[src/rtl/imem_boot_loader.sv]
// Boot loader: assembles a little-endian byte stream into 32-bit words, writes them to IMEM and
// holds the core in reset until the image is loaded. Define BOOT_CHECKSUM_EN for the checksum word.
module imem_boot_loader #(
  parameter int unsigned       AWIDTH    = 32,
  parameter int unsigned       IWIDTH    = 32,
  parameter logic [AWIDTH-1:0] BASE_ADDR = '0,
  parameter int unsigned       MAX_WORDS = 1024
) (
  input  logic              clk,
  input  logic              rst,
  input  logic [7:0]        rx_data,
  input  logic              rx_valid,
  output logic              rx_ready,
  output logic              ILoad,
  output logic [AWIDTH-1:0] IAddr,
  output logic [IWIDTH-1:0] instW,
  output logic              core_rst,
  output logic              boot_done,
  output logic              boot_err
);

  localparam int unsigned IdxW = ($clog2(MAX_WORDS + 1) > 11) ? $clog2(MAX_WORDS + 1) : 11;

`ifdef BOOT_CHECKSUM_EN
  typedef enum logic [2:0] {StHdr, StLoad, StCsum, StDone, StErr} state_e;
`else
  typedef enum logic [2:0] {StHdr, StLoad, StFlush, StDone, StErr} state_e;
`endif

  state_e              r_state;
  logic [1:0]          r_lane;
  logic [IdxW-1:0]     r_idx;
  logic [IdxW-1:0]     r_count;
  logic [23:0]         r_asm;
  logic                r_rx_ready;
  logic                r_iload;
  logic [AWIDTH-1:0]   r_iaddr;
  logic [IWIDTH-1:0]   r_instw;
  logic                r_core_rst;
  logic                r_boot_done;
  logic                r_boot_err;
`ifdef BOOT_CHECKSUM_EN
  logic [31:0]         r_sum;
`endif

  logic                w_acc;
  logic [31:0]         w_word;
  logic [AWIDTH-1:0]   w_iaddr;
  logic                w_last;
  logic                w_oversize;

  // The incoming byte is the top byte of the word completed on lane 3.
  assign w_acc      = rx_valid && r_rx_ready;
  assign w_word     = {rx_data, r_asm};
  assign w_iaddr    = BASE_ADDR + AWIDTH'({r_idx, 2'b00});
  assign w_last     = (r_idx + IdxW'(1)) == r_count;
  assign w_oversize = w_word > 32'(MAX_WORDS);

  always_ff @(posedge clk) begin
    if (!rst) begin
      r_state     <= StHdr;
      r_lane      <= '0;
      r_idx       <= '0;
      r_count     <= '0;
      r_asm       <= '0;
      r_rx_ready  <= 1'b0;
      r_iload     <= 1'b0;
      r_iaddr     <= BASE_ADDR;
      r_instw     <= '0;
      r_core_rst  <= 1'b1;
      r_boot_done <= 1'b0;
      r_boot_err  <= 1'b0;
`ifdef BOOT_CHECKSUM_EN
      r_sum       <= '0;
`endif
    end else begin
      r_iload <= 1'b0;
      case (r_state)
        StHdr: begin
          r_rx_ready <= 1'b1;
          if (w_acc) begin
            r_lane <= r_lane + 2'd1;
            r_asm  <= w_word[31:8];
            if (r_lane == 2'd3) begin
              r_count <= w_word[IdxW-1:0];
              r_idx   <= '0;
              if (w_oversize) begin
                r_state    <= StErr;
                r_rx_ready <= 1'b0;
                r_boot_err <= 1'b1;
              end else if (w_word == 32'd0) begin
`ifdef BOOT_CHECKSUM_EN
                r_state     <= StCsum;
`else
                r_state     <= StDone;
                r_rx_ready  <= 1'b0;
                r_core_rst  <= 1'b0;
                r_boot_done <= 1'b1;
`endif
              end else begin
                r_state <= StLoad;
              end
            end
          end
        end
        StLoad: begin
          if (w_acc) begin
            r_lane <= r_lane + 2'd1;
            r_asm  <= w_word[31:8];
            if (r_lane == 2'd3) begin
              r_iload <= 1'b1;
              r_iaddr <= w_iaddr;
              r_instw <= IWIDTH'(w_word);
              r_idx   <= r_idx + IdxW'(1);
`ifdef BOOT_CHECKSUM_EN
              r_sum   <= r_sum + w_word;
              if (w_last) r_state <= StCsum;
`else
              // Release the core one cycle after the final write pulse.
              if (w_last) begin
                r_state    <= StFlush;
                r_rx_ready <= 1'b0;
              end
`endif
            end
          end
        end
`ifdef BOOT_CHECKSUM_EN
        StCsum: begin
          if (w_acc) begin
            r_lane <= r_lane + 2'd1;
            r_asm  <= w_word[31:8];
            if (r_lane == 2'd3) begin
              r_rx_ready <= 1'b0;
              if (w_word == r_sum) begin
                r_state     <= StDone;
                r_core_rst  <= 1'b0;
                r_boot_done <= 1'b1;
              end else begin
                r_state    <= StErr;
                r_boot_err <= 1'b1;
              end
            end
          end
        end
`else
        StFlush: begin
          r_state     <= StDone;
          r_core_rst  <= 1'b0;
          r_boot_done <= 1'b1;
        end
`endif
        default: ;
      endcase
    end
  end

  assign rx_ready  = r_rx_ready;
  assign ILoad     = r_iload;
  assign IAddr     = r_iaddr;
  assign instW     = r_instw;
  assign core_rst  = r_core_rst;
  assign boot_done = r_boot_done;
  assign boot_err  = r_boot_err;

endmodule

[config.mk]
export PLATFORM = asap7
export DESIGN_NAME = imem_boot_loader
export DESIGN_NICKNAME = d
export VERILOG_FILES = /design/src/rtl/imem_boot_loader.sv
export SDC_FILE = /design/constraint.sdc
export NUM_CORES = 1
export LEC_CHECK = 0
export BUFFER_PORTS_ARGS = -buffer_cell BUFx2_ASAP7_75t_R
export CORE_MARGIN = 1.5
export CORE_UTILIZATION = 40
export CORNER = TC
export CTS_BUF_LIST = BUFx8_ASAP7_75t_R
export DETAILED_ROUTE_END_ITERATION = 8
export PLACE_DENSITY = 0.59
export SLEW_MARGIN = 0
export SYNTH_ARGS = -nofsm -noshare
export SYNTH_HDL_FRONTEND = slang
export SYNTH_SLANG_ARGS = --single-unit
export TNS_END_PERCENT = 20
[constraint.sdc]
# times in ps, capacitances in fF
create_clock -name clk -period 368 [get_ports clk]
set_input_delay 0 -clock clk [delete_from_list [all_inputs] [get_ports clk]]
set_output_delay 0 -clock clk [all_outputs]
set_load 1 [all_outputs]
# Word level (Yosys, flattened, before mapping)
# Index checks and enable logic that the tools add are counted.
[op_classes]
add_sub_neg = 2
n_lt_le_gt_ge = 1
eq_ne = 11
muxes = 32
reduce_logical = 16
[ops]
columns = ["op", "count"]
rows = [
  ["11-bit two-way mux", 4],
  ["32-bit by 11-bit > comparator with 1-bit output, second input constant", 1],
  ["32-bit zero test", 1],
  ["11-bit case mux with 2 select lines", 1],
  ["3-bit two-way mux", 6],
  ["1-bit two-way mux", 16],
  ["2-bit != test, second input constant", 7],
  ["11-bit by 1-bit adder with 11-bit output, second input constant", 1],
  ["11-bit equality test", 1],
  ["5-bit AND reduction", 2],
  ["3-bit case mux with 3 select lines", 1],
  ["3-bit AND reduction", 3],
  ["4-bit AND reduction", 2],
  ["1-bit case mux with 2 select lines", 3],
  ["6-bit AND reduction", 1],
  ["2-bit nonzero test", 2],
  ["3-bit by 1-bit equality test with 1-bit output, second input constant", 1],
  ["3-bit by 2-bit equality test with 1-bit output, second input constant", 1],
  ["3-bit zero test", 1],
  ["3-bit nonzero test", 1],
  ["2-bit by 1-bit adder with 2-bit output, second input constant", 1],
  ["2-bit equality test, second input constant", 1],
  ["2-bit two-way mux", 1],
  ["2-bit AND reduction", 1],
  ["other kinds (2)", 2],
]
[word_totals]
reg_bits = 99
out_inout_bits = 69

# Depth between registers and ports, before layout
# Gate-level depths: netlist (run 1).
[logic_depth]
word_depth = 6
mapped_depth = 9
ltp_nobuf = 7

# Worst setup path after synthesis (run 1)
# OpenSTA, ideal clock, no wires.
[synth_timing]
kind = "register -> register"
startpoint = "register r_idx[1]"
endpoint = "register r_rx_ready, in the netlist rx_ready"
arrival_time_ps = 309.5
t_required_ps = 351.0
slack_ps = 41.5
path_stages_with_launch = 9
path_cell_list = "DFFHQNx1 BUFx6f OR4x2 OR3x2 OR2x2 XNOR2x1 OR5x1 NAND2x1 AO21x2"
[synth_between]
elab_chain_cells = 4
[synth_lines]
columns = ["item", "line", "source"]
rows = [
  ["start, declared", "32", "logic [IdxW-1:0] r_idx;"],
  ["start signal, assigned", "114", "r_idx <= r_idx + IdxW'(1);"],
  ["11-bit by 1-bit adder with 11-bit output", "56", "assign w_last = (r_idx + IdxW'(1)) == r_count;"],
  ["11-bit equality test", "56", ""],
  ["2-bit != test (no source line)", "-", ""],
  ["4-bit AND reduction (no source line)", "-", ""],
  ["end signal, assigned", "66", "r_rx_ready <= 1'b0;"],
  ["end signal, assigned", "80", "r_rx_ready <= 1'b1;"],
  ["end signal, assigned", "89", "r_rx_ready <= 1'b0;"],
  ["end, declared", "35", "logic r_rx_ready;"],
]
# No other way between the ends.
# A chain may end at the register's enable or synchronous reset.

# Worst setup path in the final report (run 1)
[layout_timing]
startpoint = "register r_idx[3]"
endpoint = "register r_rx_ready, in the netlist rx_ready"
# Same word-level chain as after synthesis.

==> results of run 1 <==
==> synthesized netlist by cell type <==
cell,count,area [um2]
XOR2x2,5,0.802
OR3x1,48,4.20
TIELOx1,1,0.0437
XNOR2x1,3,0.525
OA21x2,12,1.22
INVx2,1,0.0583
OR5x1,5,0.583
OR2x2,13,1.14
AND4x1,7,0.714
AND2x2,6,0.525
AND3x1,6,0.525
OR4x1,6,0.612
BUFx2,57,4.16
NOR2x1,5,0.437
OAI21x1,9,1.05
AOI22x1,1,0.146
INVx1,84,3.67
DFFHQNx1,99,28.9
NAND3x1,2,0.321
BUFx6f,1,0.146
AO21x1,11,0.962
OA211x2,80,9.33
OR3x2,1,0.102
OR4x2,1,0.117
AO22x1,1,0.131
AO21x2,1,0.102
AO32x1,4,0.467
XNOR2x2,10,1.60
NAND2x1,51,4.46
BUFx3,3,0.262
AOI21x1,3,0.350
==> registers in the layout (all words and copies together), names as in the netlist <==
signal     cells
instW         32
r_asm         24
IAddr         11
r_count       11
r_idx         11
r_state        3
r_lane         2
ILoad          1
boot_done      1
boot_err       1
core_rst       1
rx_ready       1
==> final timing paths <==
path	endpoint	slack, ps	depth (start not counted)
hold / removal	r_state[1]$_SDFFE_PN0P_	3	5
setup / recovery	rx_ready$_SDFFE_PN0P_	22	7
hold reg to reg	core_rst$_SDFFE_PN1P_	53	1
setup reg to reg	rx_ready$_SDFFE_PN0P_	22	7
==> routing by layer <==
metal / global-route usage [%] / routed length, um / vias to the layer above
M7: 0 / 0 / -
M6: 0 / 0 / 0
M5: 1.67 / 35 / 2
M4: 2.44 / 112 / 53
M3: 12.8 / 656 / 219
M2: 14.7 / 566 / 2531
M1: - / - / 1861
==> power by group through the flow <==
stage	registers, mW	logic (mW)	clock network (mW)
2_1_floorplan	0.402	0.163	0
4_1_cts	0.398	0.175	0.221
3_5_place_dp	0.410	0.173	0
6_report	0.397	0.175	0.217
3_3_place_gp	0.410	0.172	0
5_1_grt	0.399	0.185	0.230
==> cell families (layout without fill, tap and decap cells) <==
family	after synthesis	in the layout	share of synthesized area [%]
AND/OR/NAND/NOR	151	151	20.3
AO/OA/AOI/OAI	122	122	20.3
XOR/XNOR	18	18	4.33
flip-flops	99	99	42.7
buffers and inverters	146	184	12.3
other	1	21	0.0647
==> worst max-delay path: stages (launching register included) <==
cell and delay [ps]:
DFFHQNx1 71, OR5x1 80, OR2x2 41, OR3x1 30, AND3x1 19, OR5x1 52
AND4x1 23, AO21x2 24
==> timing repair <==
item                      CTS  global route
hold buffers               12             0
hold endpoints to repair   13             0
setup buffers               0             0
==> final cells by class <==
type                            count  area (um2)
Tap cell                           94        2.74
Inverter                           85        3.73
Multi-Input combinational cell    291        30.4
Clock buffer                       11        1.92
Clock inverter                      4       0.321
Sequential cell                    99        28.9
Tie cell                           21       0.919
Fill cell                         872        89.1
Timing Repair Buffer               84        6.39
==> through the flow <==
stage | setup WS, ps | hold WS [ps] | instance area, um2
2_1_floorplan | 41.5 | 18.3 | 68.5
3_3_place_gp | 30.4 | 39.1 | 72.2
3_5_place_dp | 26.3 | 39.5 | 72.2
4_1_cts | 22.1 | 1.78 | 75.3
5_1_grt | 11.3 | 4.34 | 75.3
6_report | 22.2 | 2.74 | 75.3
==> metrics.yaml, run 1 <==
grt_max_degree: 93
clock-sinks: 99
drt_pre_antenna_iters: 4
clk_latency_ps: 56
place_congestion: 0.511
synth_warnings: 1
cts_root_buffer: "BUFx8"
grt.total_usage_pct: 6.50
totalPowerFinal_mw: 0.789
powerDensity_nw_per_um2: 10500
dp.cells: 662
detail_route.vias_per_cell: 6.77
die_area_um2: 256
portBuffers: 58
io_pins: 80
finalSetupViolations: 0
crit_path_end_kind: "flop"
die_height_um: 16.0
cts.htree.levels: 3
path_max_fanout: 6
vias: 4666
relSlewSlack_pct: 62.7
final.setup.tns_ps: 0
p_int_mw: 0.554
min_path_type: "in -> reg"
synth-seq-area-share_pct: 42.7
rsz0062_at_grt: "no"
rows: 47
cts_resized: 0
fin_crit_ps: 346
clockPowerShare_pct: 27.5
fmaxAchievable_mhz: 2890
grt_pass1_wl_um: 2200
routed_wl_um: 1370
drive_gt1_share_pct: 38.3
drtIter0Drc: 124
cp.required_ps: 419
cts_tree: "built"
r2r-start: "r_idx[3]$_SDFFE_PN0P_"
nets: 602
die_w_um: 16.0
worst_pin_slew_ps: 119
p_switching_mw: 0.234
final_common_cell: "DFFHQNx1"
syn_inst: 537
switching_share_pct: 29.7
hold_viol_final: 0
drc: 0
min_period_over_period_pct: 94.0
yosys_register_bits: 99
fin_util_pct: 45.8
final_cell_mix: "DFFHQNx1 (99), INVx1 (85), OA211x2 (80)"
ant_nets: 0
maxCapViolCount: 0
finClkSkew_ps: 4.11
core_um2: 164
syn_area_per_cell_um2: 0.126
clockBufferDepth: 2
cts_buffers: 9
grt_pass1_vias: 4394
vdd_drop_max_mv: 2.76
hold_path.startpoint: "rst"
slew_violations: 0
crit_arrival_ps: 397
crit_path_start_kind: "flop"
critPathLaunch: "r_idx[3]$_SDFFE_PN0P_"
fin_cells: 689
area_growth_pct: 11.4
p_seq_share_pct: 50.3
n_antenna_cell: 0
synth.distinct_cells: 31
syn-cell-area_um2: 67.6
cts.reportedPaths.clkPinSlew_ps: 19
dpl.hpwl_um: 978
overflow: 0
avgRoutedWirePerCell_um: 1.99
status: "completed"
combPwrFrac_pct: 22.1
critical_path_class: "reg -> reg"
start_util_pct: 41.1
leakagePower_nw: 73.5
(Power assumes the default switching activity.)
==> run 2: changes to the inputs <==
Settings changed: PLACE_DENSITY 0.59 to 0.61.
Clock period 368 ps to 285 ps, I/O delays scaled along.
==> run 2 against run 1 <==
Effect of this change:
- the run now ends with negative setup slack unresolved
- sequential power increased by 25%
- total power increased by 36%
- non-clock buffer count increased by 54
- largest cell class unchanged
- design area increased by 7.0%
- clock-buffer cell count decreased by 1
- clock skew increased by 0.32 ps
- routed wire length increased by 1.3%
- largest power group unchanged
==> metrics.yaml, run 2 (synthesis gave the netlist of run 1 again) <==
place_congestion: 0.515
drtIter0Drc: 90
num-fill-cells: 851
n_antenna_cell: 0
crit_path_start_kind: "flop"
hold_end: "r_state[0]$_SDFFE_PN0P_"
drt_pre_antenna_iters: 4
hold-worst-slack_ps: 4.94
dpl.hpwl_um: 1010
io_pins: 80
detail_route.vias_per_cell: 6.57
clockBufferDepth: 2
maxCapViolCount: 0
rsz0062_at_grt: "yes"
largest_reg_flops: 32
slew_violations: 0
failed_checks: "negative setup slack"
clk_latency_ps: 57
cp.required_ps: 337
powerDensity_nw_per_um2: 13300
r2r-start: "r_idx[0]$_SDFFE_PN0P_"
crit_arrival_ps: 370
final_common_cell: "DFFHQNx1"
leakagePower_nw: 84.5
die_w_um: 16.0
finClkSkew_ps: 4.43
grt_pass1_vias: 4470
final_cell_mix: "DFFHQNx1 (99), INVx1 (84), OA211x2 (80)"
rows: 47
finalWorstSetupSlack_ps: -32.7
core_um2: 164
drc: 0
die_area_um2: 256
routed_wl_um: 1390
vdd_drop_max_mv: 4.56
regToRegSetupSlack_ps: -33
clock-sinks: 99
final.setup.tns_ps: -91.4
hold_viol_final: 0
start_util_pct: 41.1
multi_input_area_um2: 30.4
status: "complete, but fails checks"
nets: 656
cts.reportedPaths.clkPinSlew_ps: 21
critical_path_class: "reg -> reg"
min_period_over_period_pct: 111
rr_endpoint: "rx_ready$_SDFFE_PN0P_"
vias: 4886
cts_buffers: 9
finalSetupViolations: 3
grt.total_usage_pct: 6.55
ant_nets: 0
min_path_type: "in -> reg"
area_growth_pct: 19.2
min_path_cells: 3
fmaxAchievable_mhz: 3150
fin_crit_ps: 318
overflow: 0
cts.htree.levels: 3
reg2reg_depth: 7
path_max_fanout: 5
portBuffers: 58
crit_path_end_kind: "flop"
worst_pin_slew_ps: 104
cts_root_buffer: "BUFx8"
drive_gt1_share_pct: 43.7
cts_tree: "built"
hold_path.startpoint: "rst"
grt_pass1_wl_um: 2220
seqCellArea_um2: 28.9
relSlewSlack_pct: 67.5
grt_max_degree: 51
die_height_um: 16.0
avgRoutedWirePerCell_um: 1.87
==> run 2: changes by cell type in the layout (fill, tap and decap cells not counted), sizes merged <==
cell / change
BUF: +53
CKINVDC: +1
INV: +1
==> run 2: metal layers <==
layer / wire length, um / vias to the layer above / track usage (%)
M1: - / 1969 / -
M2: 593 / 2644 / 15.1
M3: 658 / 223 / 12.7
M4: 100 / 50 / 2.32
M5: 35 / 0 / 1.70
M6: 0 / 0 / 0
M7: 0 / - / 0
==> run 2: final cells by class <==
type / instances / share of cell area (%)
tie: 21 / 1.14
sequential: 99 / 35.8
clock inverter: 6 / 1.10
multi-input combinational: 291 / 37.7
timing repair buffer: 138 / 14.0
clock buffer: 10 / 2.17
inverter: 85 / 4.63
tap: 94 / 3.40
==> run 2: worst max-delay path, stage by stage (launching register included) <==
cell,delay (ps)
DFFHQNx1,66
OR5x1,67
XNOR2x1,21
XNOR2x2,37
OR3x1,28
OR5x1,49
AND4x1,20
AO21x2,24
==> run 2: worst max path at each step <==
stage / startpoint / to / cells after the start
after detailed placement: r_idx[1]$_SDFFE_PN0P_ / r_state[1]$_SDFFE_PN0P_ / 8
final: r_idx[0]$_SDFFE_PN0P_ / rx_ready$_SDFFE_PN0P_ / 7
after global routing: r_idx[1]$_SDFFE_PN0P_ / rx_ready$_SDFFE_PN0P_ / 7
after CTS: r_idx[3]$_SDFFE_PN0P_ / rx_ready$_SDFFE_PN0P_ / 7
after global placement: r_idx[1]$_SDFFE_PN0P_ / r_state[1]$_SDFFE_PN0P_ / 8
after floorplan: r_idx[4]$_SDFFE_PN0P_ / rx_ready$_SDFFE_PN0P_ / 9
==> run 2: power breakdown <==
| group | total, mW | internal (mW) | switching (mW) |
|---|---|---|---|
| registers | 0.498 | 0.475 | 0.0230 |
| clock network | 0.295 | 0.134 | 0.160 |
| logic | 0.281 | 0.134 | 0.146 |
| total | 1.07 | 0.744 | 0.329 |
==> run 2: what timing repair did <==
action | 4_1_cts | 5_1_grt
setup buffers | 3 | 1
hold endpoints to repair | 21 | 0
gates resized for setup | 0 | 0
hold buffers | 12 | 0
endpoints found under the setup margin | 3 | 5
pin swaps | 6 | 13
==> run 2: through the flow <==
step                power (mW)  util (%)  instances  instance area (um2)  setup WS [ps]
finish                    1.07      49.0        744                 80.6          -32.7
CTS                       1.08      49.0        743                 80.5          -33.5
global route              1.11      49.0        744                 80.6          -38.8
detailed placement       0.791      46.7        712                 76.7          -42.9
floorplan                0.730         -        557                 68.5          -39.3
global placement         0.789      46.7        712                 76.7          -36.6
==> run 3: changes to the inputs <==
Settings changed: ABC_AREA from default to 1.
==> run 3 against run 2 <==
Effect of this change:
- the flow still finishes with violations (negative setup slack)
- worst hold slack got worse by 4.6 ps
- design area rose by 1.6%
- register-to-register slack better by 8 ps
- routed wire length up 3.7%
- via count is essentially flat
- synthesized area grew 4.5%
- core utilization decreased by 1.3 points
- die area rose by 3.7%
- clock skew grew 0.099 ps
- critical endpoint is now r_state[0]$_SDFFE_PN0P_
- largest cell class unchanged
==> metrics.yaml, run 3 <==
clk_latency_ps: 57
die_w_um: 16.3
switching_share_pct: 30.4
clockBufferDepth: 2
rr_endpoint: "r_state[0]$_SDFFE_PN0P_"
combPwrFrac_pct: 22.6
finalSetupViolations: 3
grt.total_usage_pct: 6.67
yosysTopAreaCellShare_pct: 40.8
area_growth_pct: 15.8
critical_path_class: "reg -> reg"
place_congestion: 0.540
clockPowerShare_pct: 29.4
worst_pin_slew_ps: 104
nets: 673
die_area_um2: 265
num-fill-cells: 903
crit_path_start_kind: "flop"
drc: 0
cp_top_family: "simple AND/OR/NAND/NOR gates"
crit_path_end_kind: "flop"
crit_arrival_ps: 361
vdd_drop_max_mv: 4.07
powerDensity_nw_per_um2: 12300
synthTopCellsByCount: "OA21x2 (153), INVx1 (115), DFFHQNx1 (99)"
final_cell_mix: "OA21x2 (153), INVx1 (115), DFFHQNx1 (99)"
dp.cells: 728
synth_top_area_cell: "DFFHQNx1"
cts_buffers: 9
synth.distinct_cells: 30
finClkSkew_ps: 4.53
hold_end: "r_idx[0]$_SDFFE_PN0P_"
routed_wl_um: 1440
syn-cell-area_um2: 70.7
cp_num_buf_inv: 1
rsz0062_at_grt: "yes"
synth_most_common_cell: "OA21x2"
vias: 4883
min_period_over_period_pct: 109
cts.reportedPaths.clkPinSlew_ps: 20
drt_pre_antenna_iters: 4
grt_pass1_vias: 4523
hold_viol_final: 0
totalPowerFinal_mw: 1.01
fin_util_pct: 47.8
synthTopCellsByArea: "DFFHQNx1 (41%), OA21x2 (22%), INVx1 (7.1%), BUFx2 (4.8%), NOR2x1 (3.2%)"
path_max_fanout: 8
cts_tree: "built"
finalWorstSetupSlack_ps: -24.2
drtIter0Drc: 68
leakagePower_nw: 85.3
critPathSlowestCell: "DFFHQNx1"
final.setup.tns_ps: -68.0
dpl.hpwl_um: 1040
io_pins: 80
p_switching_mw: 0.306
critPathLaunch: "r_idx[1]$_SDFFE_PN0P_"
clock-sinks: 99
failed_checks: "negative setup slack"
hold_path.startpoint: "rst"
synth_warnings: 1
final_common_cell: "OA21x2"
yosys_register_bits: 99
start_util_pct: 41.2
async_reset_ff_share_pct: 0
path_cells: "NOR2x2, NAND2x2, BUFx3, OAI21x1, NAND2x1, XOR2x2, NOR2x1, NAND3x1, OAI21x1, AND3x2, NOR2x2"
fmaxAchievable_mhz: 3230
n_antenna_cell: 0
drive_gt1_share_pct: 45.6
portBuffers: 58
die_height_um: 16.3
fin_crit_ps: 309
grt_pass1_wl_um: 2280
crit_path_max_incr_delay_ps: 63
avgRoutedWirePerCell_um: 1.89
core_um2: 171
relSlewSlack_pct: 67.5
cp.required_ps: 337
rows: 48
grt_max_degree: 42
p_int_mw: 0.701
overflow: 0
r2r-start: "r_idx[1]$_SDFFE_PN0P_"
synth-seq-area-share_pct: 40.8
largest_reg_flops: 32
cts_root_buffer: "BUFx8"
syn_area_per_cell_um2: 0.123
min_path_cells: 2
detail_route.vias_per_cell: 6.40
slew_violations: 0
regToRegSetupSlack_ps: -24
p_seq_share_pct: 48.0
ant_nets: 0
syn_inst: 575
synthFlopType: "DFFHQNx1"
status: "complete, but fails checks"
min_path_type: "in -> reg"
maxCapViolCount: 0
cts.htree.levels: 3
reg2reg_depth: 11
fin_cells: 763
-- run 3: cell types whose count changed after synthesis, sizes merged, moves of 24 or more --
cell,before,now
OR3,49,2
INV,85,118
NAND2,51,27
OA211,80,1
OA21,12,153
NOR2,5,30
-- run 3: through the flow --
step | hold slack, ps | setup slack [ps] | area [um2]
after floorplan | 10.8 | -26.2 | 71.6
after CTS | 0.175 | -25.0 | 81.9
after detailed placement | 31.0 | -19.1 | 77.3
after global routing | 0.273 | -37.6 | 81.9
final | 0.289 | -24.2 | 81.9
after global placement | 31.0 | -13.6 | 77.3
-- run 3: power by group through the flow --
stage | Combinational, mW | Clock (mW) | Sequential, mW
final | 0.228 | 0.296 | 0.483
after global routing | 0.241 | 0.312 | 0.485
after global placement | 0.223 | 0 | 0.500
after CTS | 0.229 | 0.300 | 0.484
after floorplan | 0.196 | 0 | 0.499
after detailed placement | 0.225 | 0 | 0.501
-- run 3: routing by layer --
layer	wire length, um	GRT usage, %
M3	692	13.3
M5	40	1.99
M2	598	15.0
M7	0	0
M6	0	0
M4	107	2.18
-- run 3: cell families (layout without fill, tap and decap cells) --
kind of cell / Yosys count / count (layout) / synth area share, %
DFF: 99 / 99 / 40.8
other: 1 / 21 / 0.0619
buffers and inverters: 167 / 239 / 12.8
and+or+nand+nor: 98 / 98 / 14.6
xor gates and xnor gates: 7 / 7 / 1.61
AOI/OAI and AO/OA: 203 / 203 / 30.1
-- run 3: final cells by class --
type	count	area (um2)	area share (%)
inverters	118	5.21	6.36
repair buffers	105	8.22	10.0
tie cells	21	0.919	1.12
multi-input cells	308	32.9	40.1
flip-flops and latches	99	28.9	35.3
well taps	96	2.80	3.42
clock inverters	6	1.25	1.53
clock buffers	10	1.75	2.14
-- run 3: how the worst max path moves through the flow --
stage                                    to  slack [ps]  cells after the start
floorplan           r_state[0]$_SDFFE_PN0P_         -26                     12
global route        r_state[1]$_SDFFE_PN0P_         -38                     12
detailed placement  r_state[1]$_SDFFE_PN0P_         -19                     12
CTS                   rx_ready$_SDFFE_PN0P_         -25                     12
global placement    r_state[1]$_SDFFE_PN0P_         -14                     13
finish              r_state[0]$_SDFFE_PN0P_         -24                     11
-- run 3: timing repair --
| item | CTS | global route |
|---|---|---|
| setup buffers | 3 | 0 |
| gates resized for setup | 1 | 0 |
| endpoints found under the setup margin | 3 | 3 |
| pin swaps | 9 | 4 |
| hold endpoints to repair | 16 | 0 |
| hold buffers | 16 | 0 |
-- run 3: worst reg2reg max path: cells and delay by family (launching register included) --
| family | cells | stage delay (ps) |
|---|---|---|
| buf+inv | 1 | 28 |
| flops | 1 | 63 |
| xor+xnor | 1 | 29 |
| simple gates | 7 | 147 |
| compound gates | 2 | 38 |
